### config.mk
export PLATFORM = ihp-sg13g2
export DESIGN_NAME = fetch_unit_flat
export DESIGN_NICKNAME = d
export VERILOG_FILES = /design/src/rtl/fetch_unit_pkg.sv /design/src/rtl/fetch_unit_if.sv /design/src/rtl/fetch_unit_next_pc_sel.sv /design/src/rtl/fetch_unit.sv /design/src/flat_wrapper.sv
export SDC_FILE = /design/constraint.sdc
export NUM_CORES = 1
export LEC_CHECK = 0
export ABC_CLOCK_PERIOD_IN_PS = 3780
export BUFFER_PORTS_ARGS = -buffer_cell sg13g2_buf_2
export CAP_MARGIN = 0
export CORE_UTILIZATION = 30
export CTS_CLUSTER_SIZE = 7
export DETAILED_ROUTE_END_ITERATION = 10
export GPL_TIMING_DRIVEN = 1
export SLEW_MARGIN = 10
export SYNTH_ARGS = -nofsm -noshare
export SYNTH_HDL_FRONTEND = slang
export SYNTH_SLANG_ARGS = --single-unit
export TNS_END_PERCENT = 50
### constraint.sdc
create_clock -name clk -period 3.78 [get_ports clk]
set_input_delay 0 -clock clk [delete_from_list [all_inputs] [get_ports clk]]
set_output_delay 0 -clock clk [all_outputs]
set_load 0.02 [all_outputs]
### src/rtl/fetch_unit_pkg.sv
// ---------------------------------------------------------------------------
// fetch_unit_pkg
// Purpose : shared definitions for the instruction fetch unit: FSM state
//           encoding, word size and the default reset PC.
// Ports   : none (package).
// ---------------------------------------------------------------------------
package fetch_unit_pkg;

   typedef enum logic [1:0] {
      ST_FETCH   = 2'd0,
      ST_STALLED = 2'd1,
      ST_HALTED  = 2'd2
   } fetch_state_e;

   localparam int unsigned WORD_BYTES       = 4;
   localparam logic [31:0] DEFAULT_RESET_PC = 32'h0000_0000;

   // Byte address of the last word in an instruction memory of mem_words words.
   function automatic logic [31:0] last_word_addr(input int unsigned mem_words);
      return 32'(WORD_BYTES * (mem_words - 1));
   endfunction

endpackage

### src/rtl/fetch_unit_if.sv
// ---------------------------------------------------------------------------
// fetch_if
// Purpose : bundles the fetch unit's control inputs, instruction memory
//           port and IF/ID outputs.
// Signals : stall, branch_taken, branch_target[31:0], jump, jump_index[25:0],
//           imem_instruction[31:0]  -> into the fetch unit
//           imem_addr[31:0], if_id_instr[31:0], if_id_pc4[31:0],
//           if_id_valid, halted     -> out of the fetch unit
// Modports: master = fetch unit side, slave = pipeline/memory side.
// ---------------------------------------------------------------------------
interface fetch_if;
   logic        stall;
   logic        branch_taken;
   logic [31:0] branch_target;
   logic        jump;
   logic [25:0] jump_index;
   logic [31:0] imem_instruction;
   logic [31:0] imem_addr;
   logic [31:0] if_id_instr;
   logic [31:0] if_id_pc4;
   logic        if_id_valid;
   logic        halted;

   modport master (
      input  stall, branch_taken, branch_target, jump, jump_index,
             imem_instruction,
      output imem_addr, if_id_instr, if_id_pc4, if_id_valid, halted
   );

   modport slave (
      output stall, branch_taken, branch_target, jump, jump_index,
             imem_instruction,
      input  imem_addr, if_id_instr, if_id_pc4, if_id_valid, halted
   );
endinterface

### src/rtl/fetch_unit_next_pc_sel.sv
// ---------------------------------------------------------------------------
// next_pc_sel
// Purpose : combinational redirect detection and target computation.
//           Jump has priority over a taken branch.
// Ports   : jump_i, branch_taken_i   redirect requests
//           branch_target_i[31:0]    branch byte address (low 2 bits dropped)
//           jump_index_i[25:0]       J-type index field
//           if_id_pc4_i[31:0]        pc+4 of the instruction in IF/ID
//           redirect_o               a redirect happens this edge
//           target_o[31:0]           word-aligned redirect address
// ---------------------------------------------------------------------------
module next_pc_sel (
   input  logic        jump_i,
   input  logic        branch_taken_i,
   input  logic [31:0] branch_target_i,
   input  logic [25:0] jump_index_i,
   input  logic [31:0] if_id_pc4_i,
   output logic        redirect_o,
   output logic [31:0] target_o
);

   always_comb begin
      redirect_o = jump_i | branch_taken_i;
      if (jump_i) begin
         // Region bits come from pc+4 of the jump itself.
         target_o = (if_id_pc4_i & 32'hF000_0000) | {4'b0000, jump_index_i, 2'b00};
      end else begin
         target_o = branch_target_i & 32'hFFFF_FFFC;
      end
   end

endmodule

### src/rtl/fetch_unit.sv
// ---------------------------------------------------------------------------
// fetch_unit
// Purpose : instruction fetch stage in front of a registered (1-cycle)
//           instruction memory. Produces IF/ID instruction, pc+4 and valid,
//           handles stall, branch/jump redirects and halts at the end of
//           instruction memory instead of wrapping.
// Ports   : clk    clock, rising edge
//           reset  asynchronous, active-high
//           bus    fetch_if.master (see fetch_unit_if.sv)
// Params  : RESET_PC  byte address loaded on reset
//           MEM_WORDS instruction memory depth in 32-bit words
// ---------------------------------------------------------------------------
module fetch_unit
   import fetch_unit_pkg::*;
#(
   parameter logic [31:0] RESET_PC  = DEFAULT_RESET_PC,
   parameter int unsigned MEM_WORDS = 128
) (
   input  logic     clk,
   input  logic     reset,
   fetch_if.master  bus
);

   localparam logic [31:0] LAST_PC = last_word_addr(MEM_WORDS);
   localparam logic [31:0] STEP    = 32'(WORD_BYTES);

   fetch_state_e state_q, state_d;
   logic [31:0]  pc_q, pc_d;
   logic [31:0]  resp_pc_q, resp_pc_d;      // address the memory sampled last edge
   logic         resp_valid_q, resp_valid_d;
   logic [31:0]  hold_instr_q, hold_instr_d;

   logic         redirect;
   logic [31:0]  redirect_target;
   logic [31:0]  if_id_pc4;
   logic         advance;

   assign if_id_pc4 = resp_pc_q + STEP;

   next_pc_sel u_next_pc_sel (
      .jump_i          (bus.jump),
      .branch_taken_i  (bus.branch_taken),
      .branch_target_i (bus.branch_target),
      .jump_index_i    (bus.jump_index),
      .if_id_pc4_i     (if_id_pc4),
      .redirect_o      (redirect),
      .target_o        (redirect_target)
   );

   // Outputs
   assign bus.imem_addr   = pc_q;
   assign bus.if_id_instr = (state_q == ST_STALLED) ? hold_instr_q : bus.imem_instruction;
   assign bus.if_id_pc4   = if_id_pc4;
   assign bus.if_id_valid = resp_valid_q;
   assign bus.halted      = (state_q == ST_HALTED);

   // Next-state logic
   always_comb begin
      state_d      = state_q;
      pc_d         = pc_q;
      resp_pc_d    = resp_pc_q;
      resp_valid_d = resp_valid_q;
      hold_instr_d = hold_instr_q;
      advance      = 1'b0;

      if (redirect) begin
         pc_d         = redirect_target;
         resp_valid_d = 1'b0;
         state_d      = ST_FETCH;
      end else begin
         unique case (state_q)
            ST_FETCH: begin
               if (!bus.stall) begin
                  advance = 1'b1;
               end else if (resp_valid_q) begin
                  // Memory will move on to pc next edge, so keep the word
                  // currently shown. With nothing valid, stall only holds pc.
                  hold_instr_d = bus.imem_instruction;
                  state_d      = ST_STALLED;
               end
            end
            ST_STALLED: begin
               advance = !bus.stall;
            end
            ST_HALTED: begin
               // While stalled the memory keeps re-reading the held pc, so
               // the shown word stays correct without a hold register.
               if (!bus.stall) begin
                  resp_valid_d = 1'b0;
               end
            end
            default: begin
               state_d = ST_FETCH;
            end
         endcase

         if (advance) begin
            if (pc_q <= LAST_PC) begin
               resp_pc_d    = pc_q;
               resp_valid_d = 1'b1;
               if (pc_q == LAST_PC) begin
                  state_d = ST_HALTED;
               end else begin
                  pc_d    = pc_q + STEP;
                  state_d = ST_FETCH;
               end
            end else begin
               // Redirected beyond memory: nothing to deliver.
               resp_valid_d = 1'b0;
               state_d      = ST_HALTED;
            end
         end
      end
   end

   // State registers
   always_ff @(posedge clk or posedge reset) begin
      if (reset) begin
         state_q      <= ST_FETCH;
         pc_q         <= RESET_PC;
         resp_pc_q    <= 32'h0;
         resp_valid_q <= 1'b0;
         hold_instr_q <= 32'h0;
      end else begin
         state_q      <= state_d;
         pc_q         <= pc_d;
         resp_pc_q    <= resp_pc_d;
         resp_valid_q <= resp_valid_d;
         hold_instr_q <= hold_instr_d;
      end
   end

endmodule
### src/flat_wrapper.sv
// flat-port wrapper written by rule: the top's interface ports become plain ports
module fetch_unit_flat import fetch_unit_pkg::*;
#(
   parameter logic [31:0] RESET_PC  = DEFAULT_RESET_PC,
   parameter int unsigned MEM_WORDS = 128
)
  (clk, reset, bus_stall, bus_branch_taken, bus_branch_target, bus_jump, bus_jump_index, bus_imem_instruction, bus_imem_addr, bus_if_id_instr, bus_if_id_pc4, bus_if_id_valid, bus_halted);
  fetch_if bus_i ();
  input  logic clk;
  input  logic reset;
  input wire logic [$bits(bus_i.stall)-1:0] bus_stall;
  input wire logic [$bits(bus_i.branch_taken)-1:0] bus_branch_taken;
  input wire logic [$bits(bus_i.branch_target)-1:0] bus_branch_target;
  input wire logic [$bits(bus_i.jump)-1:0] bus_jump;
  input wire logic [$bits(bus_i.jump_index)-1:0] bus_jump_index;
  input wire logic [$bits(bus_i.imem_instruction)-1:0] bus_imem_instruction;
  output wire logic [$bits(bus_i.imem_addr)-1:0] bus_imem_addr;
  output wire logic [$bits(bus_i.if_id_instr)-1:0] bus_if_id_instr;
  output wire logic [$bits(bus_i.if_id_pc4)-1:0] bus_if_id_pc4;
  output wire logic [$bits(bus_i.if_id_valid)-1:0] bus_if_id_valid;
  output wire logic [$bits(bus_i.halted)-1:0] bus_halted;
  assign bus_i.stall = bus_stall;
  assign bus_i.branch_taken = bus_branch_taken;
  assign bus_i.branch_target = bus_branch_target;
  assign bus_i.jump = bus_jump;
  assign bus_i.jump_index = bus_jump_index;
  assign bus_i.imem_instruction = bus_imem_instruction;
  assign bus_imem_addr = bus_i.imem_addr;
  assign bus_if_id_instr = bus_i.if_id_instr;
  assign bus_if_id_pc4 = bus_i.if_id_pc4;
  assign bus_if_id_valid = bus_i.if_id_valid;
  assign bus_halted = bus_i.halted;
  fetch_unit #(.RESET_PC(RESET_PC), .MEM_WORDS(MEM_WORDS)) u_core (.clk(clk), .reset(reset), .bus(bus_i));
endmodule
* Yosys cells after proc, flatten, opt, wreduce, memory -nomap -nowiden
Cells that the tools add are included.
Word-level totals: input port bits 95, register bits 99, bits in writable memories 0, memories kept 0, bits in read-only memories 0, output and inout port bits 98, bits in latches 0
Operators by class: muxes and demuxes 21, add/subtract/negate cells 2, shift operators 0, magnitude comparators 1, equal/unequal tests 8, multiply operators 0, bitwise operators 3, reduce and logical (&&, ||, !) cells 11, divide/modulo/power cells 0
Operator list (count):
- $mux 32 | 6
- $add 32x3->32 const B | 2
- $eq 32x9->1 const B | 1
- $le 32x9->1 const B | 1
- $or 32x28->32 | 1
- $mux 2 | 6
- $reduce_and 3->1 | 3
- $mux 1 | 7
- $ne 3x1->1 const B | 2
- $ne 4x1->1 const B | 1
- $ne 4x2->1 const B | 1
- $pmux 2 s2 | 1
- $reduce_and 4->1 | 1
- $reduce_bool 2->1 | 2
- $reduce_bool 3->1 | 1
- $eq 2x1->1 const B | 1
- $eq 2x2->1 const B | 1
- $logic_not 2->1 | 1
- $ne 2x1->1 const B | 1
- $pmux 1 s2 | 1
- $reduce_and 2->1 | 1
- $reduce_or 2->1 | 1
- $logic_not 1->1 | 1
- $not 1->1 | 1
- $or 1x1->1 | 1

* Longest topological paths before layout
depth in word-level cells 5, depth in mapped cells 8

* Modules after synthesis
A second synthesis with hierarchy kept.
Second synthesis, totals: cell total of the unflattened synthesis 441, area, all modules 9409.4 µm²
Modules (own cells, without submodules):
- fetch_unit | times used 1, area an instance 8651.0 µm², cells each 403
- next_pc_sel | times used 1, area an instance 758.4 µm², cells each 38

* Worst setup path before layout
No wires, ideal clock.
path kind register to register, from register u_core.resp_pc_q[3], to register u_core.pc_q[28] (netlist: u_core.bus.imem_addr[28]), setup time 0.121 ns, clock period less this slack 1.297 ns, slack 2.483 ns, cell stages (with the launch flop) 8, data arrival time 1.177 ns, data required time 3.659 ns, cell sequence dfrbpq_1 nand4_1 buf_4 nor4_2 buf_8 nand3_1 xnor2_1 mux2_1
Between the ends: cells in the longest elaborated chain, start to end 4
RTL lines:
- start: declaration | line fetch_unit.sv:29 | logic [31:0] resp_pc_q, resp_pc_d;
- start signal: assignment | line fetch_unit.sv:127 | resp_pc_q <= resp_pc_d;
- $add 32x3->32 | line fetch_unit.sv:38 | assign if_id_pc4 = resp_pc_q + STEP;
- net bus_if_id_pc4[28] | line flat_wrapper.sv:19 | output wire logic [$bits(bus_i.if_id_pc4)-1:0] bus_if_id_pc4;
- $or 32x28->32 | line fetch_unit_next_pc_sel.sv:26 | target_o = (if_id_pc4_i & 32'hF000_0000) | {4'b0000, jump_index_i, 2'b00};
- $mux 32 | line fetch_unit_next_pc_sel.sv:24 | if (jump_i) begin
- $mux 32 | line fetch_unit.sv:66 | if (redirect) begin
- end signal: assignment | line fetch_unit.sv:126 | pc_q <= pc_d;
- end: declaration | line fetch_unit.sv:28 | logic [31:0] pc_q, pc_d;
The timed path passes the listed nets, and every way through them passes these cells. A chain may end at the register's enable or synchronous reset.

* Final worst setup path
from register u_core.pc_q[26] (netlist: u_core.bus.imem_addr[26]), to register u_core.resp_pc_q[28]
Between the ends: cells in the longest elaborated chain, start to end 2
RTL lines:
- $le 32x9->1 | line fetch_unit.sv:98 | if (pc_q <= LAST_PC) begin
- $reduce_and 3->1 (no line)
Every way passes these cells.

==> results.json <==
{
  "first_pass_iters": 4,
  "status": "finished, violations left",
  "setup_ws_ns": 1.77,
  "cap_violations": 0,
  "wl_per_cell_um": 28.0,
  "violations": "max-fanout violations",
  "io_pins": 193,
  "cts_buffer_depth": 2,
  "nWellTaps": 0,
  "syn_avg_cell_area_um2": 19.1,
  "leakage_uw": 1.14,
  "rsz0062_at_grt": "false",
  "fanout_violations": 1,
  "fp.dieW_um": 207,
  "worst_pin_slew_ns": 0.478,
  "skew_ns": 0.00609,
  "dr_wl_metal3_um": 9720,
  "vias": 4271,
  "yosysWarnings": 1,
  "ys.flop_type": "dfrbpq_1",
  "netlist_instances": 466,
  "period_share": 0.532,
  "yosys-top-cells-area": "dfrbpq_1 52%, mux2_1 15%, a22oi_1 3.8%, xnor2_1 3.4%, nand2b_1 2.3%",
  "die_h_um": 207,
  "core_mm2": 0.0292,
  "netlist_area_mm2": 0.00891,
  "end_kind": "register",
  "fin_total_pwr_uw": 2580,
  "drive_above_1_share": 0.272,
  "hold_path_depth": 3,
  "synth_most_common_cell": "dfrbpq_1",
  "placed_cell_area_mm2": 0.0106,
  "io_buffers": 186,
  "ys_top_cells_by_count": "95 x dfrbpq_1, 76 x mux2_1, 35 x inv_1",
  "fp.dieArea_mm2": 0.0430,
  "cts_sinks": 95,
  "worstHoldStart": "bus_branch_target[7]",
  "final.min_clock_period_ns": 2.01,
  "powerDensity_mw_per_mm2": 202,
  "cp_max_fo": 8,
  "timing.setup.tns_ns": 0,
  "r2r_end": "u_core.resp_pc_q[28]$_DFFE_PP0P_",
  "report.final.hold_viol_count": 0,
  "synth-seq-area-share": 0.523,
  "drc": 0,
  "via_per_inst": 5.55,
  "synth.largest_area_cell": "dfrbpq_1",
  "clkLatencyLatePin_ns": 0.30,
  "hpwl_um": 15900,
  "fillCellCount": 1701,
  "grt_usage": 0.0667,
  "drt-total-wl_um": 21500,
  "nets": 865,
  "cp-startpoint": "u_core.bus.imem_addr[26]$_DFFE_PP0P_",
  "synth_seq_cells": 95,
  "r2r_slack_ns": 1.77,
  "design_area_mm2": 0.0128,
  "rows": 45,
  "max_freq_mhz": 498,
  "grt_pass1_wl_um": 32100,
  "antenna_left": 0,
  "setup_viol": 0,
  "finalMaxSlewViolations": 0,
  "grt_pass1_vias": 4519,
  "place_ws_ns": 1.69,
  "globalplace.congestion": 0.593,
  "drt-metal2-wl_um": 11500,
  "synth.distinct_cells": 30,
  "area_delta_synth_final_pct": 43.3,
  "cts-root-buf": "buf_8",
  "drtIter0Drc": 160,
  "cts.clk_slew.worst_paths_ns": 0.03,
  "peakVddDrop_mv": 2.17,
  "route.metal4.wl_um": 348,
  "cp-start-kind": "register",
  "cts_buffers": 17,
  "grt-ovfl-total": 0,
  "post_cts_resized": 0,
  "relSlewSlack": 0.810,
  "critPathRequiredTime_ns": 3.96,
  "antennaDiodeCount": 0,
  "cts_tree": "built",
  "r2r_start": "u_core.bus.imem_addr[26]$_DFFE_PP0P_",
  "path_class": "register to register",
  "hold_end": "u_core.bus.imem_addr[7]$_DFFE_PP0P_",
  "cts_setup_buffers": 0,
  "htree_levels": 4,
  "yosysTopAreaCellShare": 0.523,
  "start_util": 0.305,
  "min_path_type": "input port to register",
  "grt_max_degree": 17,
  "antenna_found_initial": 0,
  "arrival_ns": 2.19,
  "ff2ff_path_depth": 7
}
routing by layer:
layer   vias to the layer above  part of all wire  track usage
Metal1                     2279                 -            -
Metal2                     1946              0.53        0.165
Metal3                       46              0.45        0.108
Metal4                        0             0.016            0
Metal5                        -                 0            0
worst max-delay path, cell delays in order (launching register included):
cell	delay [ns]
dfrbpq_1	0.20
nor4_1	0.28
nand4_1	0.38
nor3_2	0.33
buf_1	0.23
buf_1	0.21
buf_1	0.20
nor2b_1	0.06
registers in the layout (all words and copies together), names as in the netlist:
| register | count |
|---|---|
| u_core.resp_pc_q | 30 |
| u_core.bus.if_id_valid | 1 |
| u_core.bus.imem_addr | 30 |
| u_core.hold_instr_q | 32 |
| u_core.state_q | 2 |
kinds of logic after synthesis:
| family | share of synthesized area |
|---|---|
| buffers and inverters | 0.0626 |
| AO/OA/AOI/OAI | 0.0765 |
| flip-flops | 0.523 |
| multiplexers | 0.157 |
| other | 0.000815 |
| XOR/XNOR | 0.0473 |
| AND/OR/NAND/NOR | 0.133 |
worst max-delay path by stage:
| stage | to | slack (ns) | cells after the start |
|---|---|---|---|
| global placement | u_core.resp_pc_q[26]$_DFFE_PP0P_ | 1.74 | 7 |
| finish | u_core.resp_pc_q[28]$_DFFE_PP0P_ | 1.77 | 7 |
| detailed placement | u_core.resp_pc_q[23]$_DFFE_PP0P_ | 1.69 | 7 |
| global route | u_core.resp_pc_q[19]$_DFFE_PP0P_ | 1.47 | 7 |
| CTS | u_core.resp_pc_q[23]$_DFFE_PP0P_ | 1.67 | 7 |
| floorplan | u_core.bus.if_id_valid$_DFFE_PP0P_ | 1.93 | 1 |
through the flow:
| step | instances | hold slack [ns] | util |
|---|---|---|---|
| global route | 769 | 0.00421 | 0.436 |
| finish | 769 | 0.0176 | 0.436 |
| CTS | 769 | 0.00169 | 0.436 |
| detailed placement | 664 | 0.170 | 0.362 |
| global placement | 664 | 0.183 | 0.362 |
| floorplan | 469 | 0.0994 | - |
area by class of cell:
type	count	area (um^2)	area share
clock buffers	17	749	0.0587
clock inverters	1	5.44	0.000427
inverters	35	191	0.0149
multi-input cells	298	3690	0.289
flip-flops and latches	95	4650	0.365
tie cells	4	29.0	0.00228
repair buffers	319	3440	0.270
layout by cell type (no fill, tap or decap):
master / instances
nor4_2: 3
buf_8: 1
or4_1: 1
mux2_1: 76
a22oi_1: 31
nand2_1: 17
buf_16: 16
or2_1: 2
and2_1: 3
nor2b_1: 23
nor2_1: 12
mux2_2: 1
buf_2: 186
nand4_1: 10
buf_1: 46
nor3_1: 8
nand3_1: 12
dlygate4sd3_1: 87
nand3b_1: 2
dfrbpq_1: 95
inv_1: 36
xnor2_1: 21
nor3_2: 2
nor4_1: 5
tielo: 4
nand2b_1: 23
a21o_1: 5
o21ai_1: 10
xor2_1: 8
a21oi_1: 21
and4_1: 2
report_power, final:
group	switching, uW	internal (uW)
Clock	295	634
Combinational	109	140
Sequential	19.9	1380
what timing repair did:
| action | in CTS | in global routing |
|---|---|---|
| setup endpoints to repair | 0 | 0 |
| hold endpoints to repair | 66 | 0 |
| hold buffers | 87 | 0 |
(Power assumes the default switching activity.)
